File: config.mk
export PLATFORM = ihp-sg13g2
export DESIGN_NAME = uart_rx_os16
export DESIGN_NICKNAME = d
export VERILOG_FILES = /design/src/rtl/uart_rx_os16.sv
export SDC_FILE = /design/constraint.sdc
export NUM_CORES = 1
export LEC_CHECK = 0
export ABC_AREA = 1
export ABC_CLOCK_PERIOD_IN_PS = 2440
export BUFFER_PORTS_ARGS = -buffer_cell sg13g2_buf_2
export CAP_MARGIN = 10
export CORE_ASPECT_RATIO = 0.6
export CORE_MARGIN = 35
export CORE_UTILIZATION = 35
export DETAILED_ROUTE_END_ITERATION = 10
export HOLD_SLACK_MARGIN = 0.08
export PLACE_DENSITY_LB_ADDON = 0.05
export SLEW_MARGIN = 20
export SYNTH_ARGS = -nofsm -noshare
export SYNTH_HDL_FRONTEND = slang
export SYNTH_SLANG_ARGS = --single-unit
File: constraint.sdc
create_clock -name clk -period 2.44 [get_ports clk]
set_input_delay 0.122 -clock clk [delete_from_list [all_inputs] [get_ports clk]]
set_output_delay 0.122 -clock clk [all_outputs]
set_load 0.03 [all_outputs]
File: src/rtl/uart_rx_os16.sv
// 8N1 UART receiver with 16x oversampling and a 3-sample majority vote per bit.
// Each good byte is delivered as a one-cycle rx_vld strobe with rx_data held until the next one.
module uart_rx_os16 #(
    parameter int CLK_FREQ   = 100_000_000,
    parameter int BAUD       = 115200,
    parameter int OVERSAMPLE = 16
) (
    input  logic       clk,
    input  logic       rst,
    input  logic       rx,
    output logic       rx_vld,
    output logic [7:0] rx_data,
    output logic       rx_frame_err,
    output logic       rx_busy
);

    localparam int DIV = CLK_FREQ / (BAUD * OVERSAMPLE);
    localparam int CW  = (DIV > 1) ? $clog2(DIV) : 1;
    localparam logic [CW-1:0] DIV_LAST = CW'(DIV - 1);

    typedef enum logic [1:0] {IDLE, START, DATA, STOP} state_t;

    state_t        state;
    logic          rx_meta;
    logic          rx_s;
    logic [CW-1:0] div_cnt;
    logic          tick;
    logic          start_det;
    logic [3:0]    s_cnt;
    logic [2:0]    bit_idx;
    logic [1:0]    smp;
    logic [7:0]    shift;
    logic          vote;

    // NOTE: the synchronizer resets to the idle-high line level so leaving reset never looks like a start edge.
    always_ff @(posedge clk or posedge rst) begin
        if (rst) begin
            rx_meta <= 1'b1;
            rx_s    <= 1'b1;
        end else begin
            rx_meta <= rx;
            rx_s    <= rx_meta;
        end
    end

    assign start_det = (state == IDLE) && !rx_s;
    assign tick      = (div_cnt == DIV_LAST);

    // Restarting the prescaler on the start edge puts sample 8 near each bit centre.
    always_ff @(posedge clk or posedge rst) begin
        if (rst) begin
            div_cnt <= '0;
        end else if (start_det || tick) begin
            div_cnt <= '0;
        end else begin
            div_cnt <= div_cnt + 1'b1;
        end
    end

    // Samples 7 and 8 are stored; sample 9 is the live synchronized input at decision time.
    assign vote = (smp[0] & smp[1]) | (smp[0] & rx_s) | (smp[1] & rx_s);

    always_ff @(posedge clk or posedge rst) begin
        if (rst) begin
            state        <= IDLE;
            s_cnt        <= '0;
            bit_idx      <= '0;
            smp          <= '0;
            shift        <= '0;
            rx_data      <= '0;
            rx_vld       <= 1'b0;
            rx_frame_err <= 1'b0;
            rx_busy      <= 1'b0;
        end else begin
            // NOTE: strobes default low every cycle and are raised only on the deciding edge.
            rx_vld       <= 1'b0;
            rx_frame_err <= 1'b0;
            case (state)
                IDLE: begin
                    if (!rx_s) begin
                        state   <= START;
                        rx_busy <= 1'b1;
                        s_cnt   <= '0;
                        bit_idx <= '0;
                    end
                end
                default: begin
                    if (tick) begin
                        s_cnt <= s_cnt + 1'b1;
                        if (s_cnt == 4'd7) smp[0] <= rx_s;
                        if (s_cnt == 4'd8) smp[1] <= rx_s;
                        case (state)
                            START: begin
                                if (s_cnt == 4'd9 && vote) begin
                                    state   <= IDLE;
                                    rx_busy <= 1'b0;
                                end else if (s_cnt == 4'd15) begin
                                    state <= DATA;
                                end
                            end
                            DATA: begin
                                if (s_cnt == 4'd9) begin
                                    shift <= {vote, shift[7:1]};
                                end else if (s_cnt == 4'd15) begin
                                    if (bit_idx == 3'd7) state <= STOP;
                                    bit_idx <= bit_idx + 1'b1;
                                end
                            end
                            STOP: begin
                                // Leaving at mid-stop leaves half a bit of margin for the next start edge.
                                if (s_cnt == 4'd9) begin
                                    state   <= IDLE;
                                    rx_busy <= 1'b0;
                                    if (vote) begin
                                        rx_data <= shift;
                                        rx_vld  <= 1'b1;
                                    end else begin
                                        rx_frame_err <= 1'b1;
                                    end
                                end
                            end
                            default: ;
                        endcase
                    end
                end
            endcase
        end
    end

endmodule
==> impl_metrics.ini, run 1 <==
[status]
status = finished clean

[layout]
fin_nets = 223
drive_gt1_share_pct = 16.8
stdcell_count = 220
areaGrowthSynthToFinish_pct = 9.00
layout_commonest_cell = dfrbpq_1
mostFrequentLayoutCells = dfrbpq_1 (38), nand2_1 (35), inv_1 (25), o21ai_1 (23), nor2_1 (17)
antennaDiodeCount = 0

[synthesis]
synth_cells = 190
synth_comb_area_leader = simple AND/OR/NAND/NOR gates
synth_seq_cells = 38
synth_top_flop_cell = dfrbpq_1
yosys_warnings = 1
synthMuxAreaShare_pct = 0
syn-mean-instance-area_um2 = 16.3
synth_cell_types = 20
yosysSeqAreaShare_pct = 60.0
synth_compound_area_share_pct = 9.12
synth-simple-area-share_pct = 23.7
syn_nets = 193
syn_area_mm2 = 0.00310
synth_xor_xnor_area_share_pct = 0

[floorplan]
core_mm2 = 0.00826
rows = 18
initial_core_util_pct = 37.6
fp.dieArea_mm2 = 0.0274
fp.dieW_um = 192
ios = 14
nWellTaps = 0
fp.dieH_um = 143

[cts]
postCtsResizedCells = 0
tritoncts = done
cts_root_buf = buf_4
clock_sinks = 38
cts_buffer_depth = 2
clk_pin_slew_ns = 0.04
htreeDepth = 3
postCtsHoldBufs = 1
cts_setup_buffers = 0
numCtsBuffers = 9
clk_latency_ns = 0.23

[power]
p_per_area_mw_per_mm2 = 422
leakage_nw = 314
peakVddDrop_mv = 6.05

[worst_setup_path]
cp.arrival_ns = 1.41
worstPathMaxFanout = 8
critPathLaunchType = flip-flop
required_ns = 2.53
critical_path_class = flip-flop to flip-flop
end_kind = flip-flop

[sta]
max_freq_mhz = 760
maxSlewViolCount = 0
slew_headroom_pct = 90.2
tightest_slew_ns = 0.247
period_needed_ns = 1.31
setup-tns-final_ns = 0
drv_fanout = 0
setup_viol_count_final = 0
skew_ns = 0.00520
fin_crit_sh_pct = 53.9
hold_viol = 0
rsz0062_at_grt = no

[placement]
place.gp.congestion = 0.478
dp.cells = 208
dp.final_hpwl_um = 3980
numPortBuffers = 13

[detailed_routing]
dr.pass1.iters = 4
route.metal3.wl_um = 2710
wl_um = 5010
wl_metal2_um = 2290
num_vias = 1299
vias_per_cell = 5.90
wl_metal4_um = 12
avgRoutedWirePerCell_um = 22.8
drt_iter0_markers = 29
route.antenna.remaining_nets = 0
dr.max_layer_used = Metal4
drc = 0

[global_route]
first_global_vias = 1386
grt_usage_pct = 2.68
antenna_found_initial = 0
grt_pass1_wl_um = 8120
grt_max_degree = 9
grt-ovfl-total = 0

[worst_hold_path]
hold_class = flip-flop to flip-flop

[flow_run]
cap_violations = 0
[flip-flops by register name, summed over array words and instances (netlist names)]
signal and count:
rx_meta 1, s_cnt 4, div_cnt 6, rx_frame_err 1, rx_busy 1, rx_s 1
state 2, rx_data 8, smp 2, rx_vld 1, bit_idx 3, shift 8
[worst max-delay path: stages, from the launching register on]
cell and delay (ns):
dfrbpq_1 0.22, nand2_2 0.07, nor2_2 0.07, nand2_1 0.11, inv_2 0.07, nand4_1 0.23, buf_1 0.16, buf_1 0.14
o21ai_1 0.11
[logic make-up after synthesis]
kind of cell | count (synthesis)
buf+inv | 32
flops | 38
compound gates | 31
simple gates | 89
[routing by layer]
layer / GRT usage, % / vias up
Metal1: - / 694
Metal2: 5.39 / 601
Metal3: 5.32 / 4
Metal4: 0 / 0
Metal5: 0 / -
[power breakdown]
part | total, mW | switching, mW | internal, mW
sequential | 0.971 | 0.0379 | 0.933
clock | 0.277 | 0.139 | 0.137
combinational | 0.181 | 0.117 | 0.0639
[path summary, 6_finish.rpt]
path                       slack, ns  cells after the start        from            to
setup / recovery                1.13                      8  div_cnt[0]    rx_data[6]
hold / removal                  0.20                      0     rx_meta          rx_s
setup reg to reg                1.13                      8  div_cnt[0]    rx_data[6]
hold reg to reg                 0.20                      0     rx_meta          rx_s
max in group asynchronous       1.66                      4         rst  rx_frame_err
min in group asynchronous       0.23                      2         rst      shift[4]
[synth_stat cells, types with 4 or more instances]
| cell type | n | area [um2] |
|---|---|---|
| dfrbpq_1 | 38 | 1860 |
| nand2_1 | 35 | 254 |
| inv_1 | 23 | 125 |
| o21ai_1 | 23 | 209 |
| nor2_1 | 17 | 123 |
| nor3_1 | 9 | 81.6 |
| a21oi_1 | 7 | 63.5 |
| nand3_1 | 7 | 63.5 |
| inv_2 | 5 | 36.3 |
| nand2_2 | 5 | 54.4 |
| nor2_2 | 5 | 54.4 |
| nor2b_1 | 4 | 36.3 |
[layout make-up]
cell class / instances / area, um2
Clock inverter: 2 / 10.9
Fill cell: 543 / 4880
Multi-Input combinational cell: 120 / 1020
Timing Repair Buffer: 23 / 200
Clock buffer: 9 / 131
Sequential cell: 38 / 1860
Inverter: 28 / 161
[through the flow]
stage | hold slack, ns | total power, mW | util (%) | setup WS [ns] | instance area (um2)
floorplan | 0.173 | 1.11 | - | 1.45 | 3100
global placement | 0.186 | 1.16 | 39.0 | 1.18 | 3230
detailed placement | 0.187 | 1.16 | 39.0 | 1.12 | 3230
CTS | 0.198 | 1.44 | 41.0 | 1.11 | 3380
global route | 0.205 | 1.50 | 41.0 | 0.971 | 3380
finish | 0.197 | 1.43 | 41.0 | 1.13 | 3380
No activity file was read; power rests on OpenSTA's default activity.
==> run 2, diff against run 1 <==
--- a/config.mk
+++ b/config.mk
@@ -5,8 +5,8 @@
 export SDC_FILE = /design/constraint.sdc
 export NUM_CORES = 1
 export LEC_CHECK = 0
-export ABC_AREA = 1
-export ABC_CLOCK_PERIOD_IN_PS = 2440
+export ABC_AREA = 0
+export ABC_CLOCK_PERIOD_IN_PS = 1300
 export BUFFER_PORTS_ARGS = -buffer_cell sg13g2_buf_2
 export CAP_MARGIN = 10
 export CORE_ASPECT_RATIO = 0.6
==> constraint.sdc (replaced) <==
create_clock -name clk -period 1.3 [get_ports clk]
set_input_delay 0.065 -clock clk [delete_from_list [all_inputs] [get_ports clk]]
set_output_delay 0.065 -clock clk [all_outputs]
set_load 0.03 [all_outputs]
==> impl_metrics.ini, run 2 <==
[layout]
areaGrowthSynthToFinish_pct = 11.2
reg.largest.list = rx_data x8, shift x8, div_cnt x6
finalInstanceArea_mm2 = 0.00365
fillers = 551
layout_commonest_cell = dfrbpq_1
mostFrequentLayoutCells = dfrbpq_1 (38), mux2_1 (23), buf_1 (17), buf_2 (15), nor2_1 (14)
drive_gt1_share_pct = 13.6
fin_util_pct = 40.7
antennaDiodeCount = 0
fin_nets = 209

[floorplan]
fp.dieW_um = 195
rows = 19
core_mm2 = 0.00896
fp.dieArea_mm2 = 0.0283
ios = 14
fp.dieH_um = 145
initial_core_util_pct = 36.6
nWellTaps = 0

[detailed_routing]
drc = 0
vias_per_cell = 6.36
wl_um = 5510
avgRoutedWirePerCell_um = 26.7
dr.pass1.iters = 4
num_vias = 1311
route.antenna.remaining_nets = 0
drt_iter0_markers = 42

[worst_setup_path]
regToRegSetupSlack_ns = 0.12
critPathLaunchType = flip-flop
required_ns = 1.40
r2r-start = div_cnt[0]
cp-endpoint = s_cnt[2]
end_kind = flip-flop
reg2regPathDepth = 6
critical_path_class = flip-flop to flip-flop
cp.arrival_ns = 1.29
startpoint = div_cnt[0]
r2r_end = s_cnt[2]
worstPathMaxFanout = 6

[synthesis]
syn_nets = 170
yosysMostFrequentCell = dfrbpq_1
syn_area_mm2 = 0.00328
yosys_warnings = 1
syn-mean-instance-area_um2 = 19.7
synth_common_cells = dfrbpq_1 (38), mux2_1 (23), nor2_1 (14)
netlist.area_leader.share_pct = 56.7
yosysSeqAreaShare_pct = 56.7
synth_cells = 167
yosys.area.top_type = dfrbpq_1
synthTopCellsByArea = dfrbpq_1 (57%), mux2_1 (13%), nor2_1 (3.1%), nand4_1 (2.3%), o21ai_1 (2.2%)
synth_seq_cells = 38
synth_top_flop_cell = dfrbpq_1
synth_cell_types = 27

[cts]
clk_latency_ns = 0.23
numCtsBuffers = 9
htreeDepth = 3
clock_sinks = 38
postCtsResizedCells = 0
cts_root_buf = buf_4
tritoncts = done
cts_buffer_depth = 2
clk_pin_slew_ns = 0.04

[sta]
drv_fanout = 0
rsz0062_at_grt = no
tightest_slew_ns = 0.268
skew_ns = 0.00463
max_freq_mhz = 844
setup_viol_count_final = 0
slew_headroom_pct = 89.3
setup-tns-final_ns = 0
maxSlewViolCount = 0
period_needed_ns = 1.18
hold_viol = 0
fin_crit_sh_pct = 91.1
worst_slack_ns = 0.115

[placement]
numPortBuffers = 13
dp.final_hpwl_um = 4250
place.gp.congestion = 0.483
dpl_cell_area_mm2 = 0.00347
preCtsSetupSlack_ns = 0.0856

[worst_hold_path]
hold_class = primary input to async pin

[status]
status = finished clean

[power]
peakVddDrop_mv = 4.59
p_per_area_mw_per_mm2 = 723
leakage_nw = 349

[global_route]
antenna_found_initial = 0
grt_pass1_wl_um = 8680
first_global_vias = 1425
grt_max_degree = 9
grt_usage_pct = 2.66
grt-ovfl-total = 0

[flow_run]
cap_violations = 0
==> run 2: what timing repair did <==
item	in CTS	in global routing
endpoints found under the hold margin	1	0
hold buffers	1	0
setup buffers	0	2
setup endpoints to repair	0	4
==> run 2: routing by layer <==
metal   share of wire (%)  up-vias  GRT usage [%]  routed length (um)
Metal1                  -      695              -                   -
Metal2                 45      608           5.20                2460
Metal3                 55        8           5.38                3040
Metal4               0.22        0              0                  12
Metal5                  0        -              0                   0
==> run 2: area by class of cell <==
class                   count  area (um2)  area share, %
multi-input cells         112        1300           35.5
clock inverters             2        10.9          0.298
clock buffers               9         131           3.58
inverters                  11        59.9           1.64
flip-flops and latches     38        1860           51.0
repair buffers             34         290           7.95
==> run 2: power breakdown <==
group / switching, mW / internal, mW
Sequential: 0.0744 / 1.71
Clock: 0.268 / 0.258
Combinational: 0.179 / 0.148
==> run 2: cell families after synthesis <==
family | Yosys count | synth area share, %
flops | 38 | 56.7
xor+xnor | 4 | 1.77
simple gates | 65 | 18.7
compound gates | 20 | 6.35
mux | 23 | 12.7
buf+inv | 17 | 3.81
==> run 2: worst min-delay path by stage <==
stage               startpoint        to  depth (start not counted)
floorplan                   rx   rx_meta                          1
global placement            rx   rx_meta                          2
detailed placement          rx   rx_meta                          2
CTS                        rst  s_cnt[1]                          2
global route           rx_meta      rx_s                          0
finish                     rst  shift[3]                          2
==> run 2: worst max-delay path, cell delays in order, from the launching register on <==
cell      delay [ns]
dfrbpq_1        0.20
buf_1           0.14
and3_1          0.16
and4_1          0.19
buf_1           0.14
nand4_1         0.14
a21oi_1         0.09
==> run 2: per-stage QoR <==
stage / hold WS [ns] / cells / power (mW)
after global placement: 0.180 / 192 / 2.11
after CTS: 0.203 / 204 / 2.63
after detailed placement: 0.185 / 192 / 2.11
after floorplan: 0.116 / 167 / 2.03
after global routing: 0.211 / 206 / 2.74
final: 0.181 / 206 / 2.64
==> run 3, diff against run 2 <==
--- a/config.mk
+++ b/config.mk
@@ -8,10 +8,9 @@
 export ABC_AREA = 0
 export ABC_CLOCK_PERIOD_IN_PS = 1300
 export BUFFER_PORTS_ARGS = -buffer_cell sg13g2_buf_2
-export CAP_MARGIN = 10
 export CORE_ASPECT_RATIO = 0.6
 export CORE_MARGIN = 35
-export CORE_UTILIZATION = 35
+export CORE_UTILIZATION = 40
 export DETAILED_ROUTE_END_ITERATION = 10
 export HOLD_SLACK_MARGIN = 0.08
 export PLACE_DENSITY_LB_ADDON = 0.05
==> impl_metrics.ini, run 3 (synthesis gave the netlist of run 2 again) <==
[worst_setup_path]
critPathLaunchType = flip-flop
startpoint = div_cnt[0]
cp_cell_sequence = buf_1 -> and3_1 -> and4_2 -> nand4_1 -> buf_4 -> mux2_1
r2r-start = div_cnt[0]
critical_path_class = flip-flop to flip-flop
end_kind = flip-flop
worstPathMaxFanout = 7
r2r_end = smp[0]
regToRegSetupSlack_ns = 0.07
cp-endpoint = smp[0]
reg2regPathDepth = 6
cp.arrival_ns = 1.34
critPathSlowestCell = and4_2
cpPeakStageDelay_ns = 0.24
required_ns = 1.41

[sta]
slew_headroom_pct = 86.9
tightest_slew_ns = 0.329
period_needed_ns = 1.23
hold_viol = 0
rsz0062_at_grt = no
drv_fanout = 0
setup_viol_count_final = 0
worst_slack_ns = 0.0714
setup-tns-final_ns = 0
skew_ns = 0.00433
max_freq_mhz = 814
fin_crit_sh_pct = 94.5
maxSlewViolCount = 0

[status]
status = finished clean

[floorplan]
fp.dieArea_mm2 = 0.0262
rows = 17
ios = 14
fp.dieH_um = 140
nWellTaps = 0
initial_core_util_pct = 43.8
core_mm2 = 0.00750
fp.dieW_um = 187

[cts]
clk_pin_slew_ns = 0.04
cts_root_buf = buf_4
clock_sinks = 38
numCtsBuffers = 9
cts_buffer_depth = 2
htreeDepth = 3
clk_latency_ns = 0.22
tritoncts = done

[global_route]
first_global_vias = 1428
antenna_found_initial = 0
grt_usage_pct = 3.04
grt-ovfl-total = 0
grt_max_degree = 9
grt_pass1_wl_um = 8920

[detailed_routing]
avgRoutedWirePerCell_um = 27.4
drt_iter0_markers = 72
drc = 0
dr.pass1.iters = 4
wl_um = 5600
route.antenna.remaining_nets = 0
num_vias = 1303
vias_per_cell = 6.39

[placement]
preCtsSetupSlack_ns = 0.00476
dp.cells = 191
place.gp.congestion = 0.481
dp.final_hpwl_um = 4310
numPortBuffers = 13

[power]
p_sw_share_pct = 19.6
power_frac_comb_pct = 13.2
p_per_area_mw_per_mm2 = 721
peakVddDrop_mv = 4.98
switchingPower_mw = 0.515
intPower_mw = 2.12
clkPwrFrac_pct = 19.7
leakage_nw = 258
seqPwrFrac_pct = 67.2

[layout]
fin_util_pct = 48.7
fin_nets = 207
stdcell_count = 204
layout_commonest_cell = dfrbpq_1
drive_gt1_share_pct = 16.2
mostFrequentLayoutCells = dfrbpq_1 (38), mux2_1 (23), buf_2 (18), nor2_1 (14), inv_1 (13)
antennaDiodeCount = 0
reg.largest.list = rx_data x8, shift x8, div_cnt x6
areaGrowthSynthToFinish_pct = 11.2

[flow_run]
cap_violations = 0

[worst_hold_path]
hold_class = primary input to async pin
-- run 3: timing repair --
item / in CTS / in global routing
hold endpoints to repair: 1 / 0
pin swaps: 1 / 1
setup buffers: 0 / 1
hold buffers: 1 / 0
resized for setup: 0 / 1
setup endpoints to repair: 1 / 2
-- run 3: layout make-up --
cell class	count	area [um2]
multi-input cells	112	1300
clock inverters	2	10.9
repair buffers	32	288
inverters	11	59.9
flip-flops and latches	38	1860
clock buffers	9	131
fillers	423	3840
-- run 3: metal layers --
layer | wire (um) | track usage [%] | up-vias
Metal1 | - | - | 687
Metal3 | 2970 | 5.89 | 18
Metal4 | 45 | 0 | 0
Metal5 | 0 | 0 | -
Metal2 | 2580 | 6.29 | 598
-- run 3: how the worst min path moves through the flow --
stage	endpoint	start	slack [ns]	depth (start not counted)
2_1_floorplan	rx_meta	rx	0.12	1
3_3_place_gp	rx_meta	rx	0.18	2
3_5_place_dp	rx_meta	rx	0.18	2
4_1_cts	rx_meta	rst	0.19	2
5_1_grt	rx_data[6]	rst	0.19	2
6_report	rx_data[6]	rst	0.19	2
-- run 3: power by group through the flow --
stage	combinational [mW]	sequential (mW)	clock, mW
finish	0.346	1.77	0.517
global route	0.386	1.78	0.569
CTS	0.343	1.77	0.532
detailed placement	0.341	1.78	0
global placement	0.331	1.78	0
floorplan	0.244	1.79	0
-- run 3: critical path, delay by kind of cell (launching register included) --
| family | cells | cell delay, ns |
|---|---|---|
| buffers and inverters | 2 | 0.25 |
| AND/OR/NAND/NOR | 3 | 0.53 |
| flip-flops | 1 | 0.19 |
| multiplexers | 1 | 0.13 |
-- run 3: metrics by stage --
stage	total power [mW]	instance area (um2)	hold slack [ns]
after global routing	2.73	3650	0.187
final	2.63	3650	0.190
after detailed placement	2.12	3480	0.181
after CTS	2.64	3630	0.190
after floorplan	2.03	3280	0.116
after global placement	2.12	3480	0.177
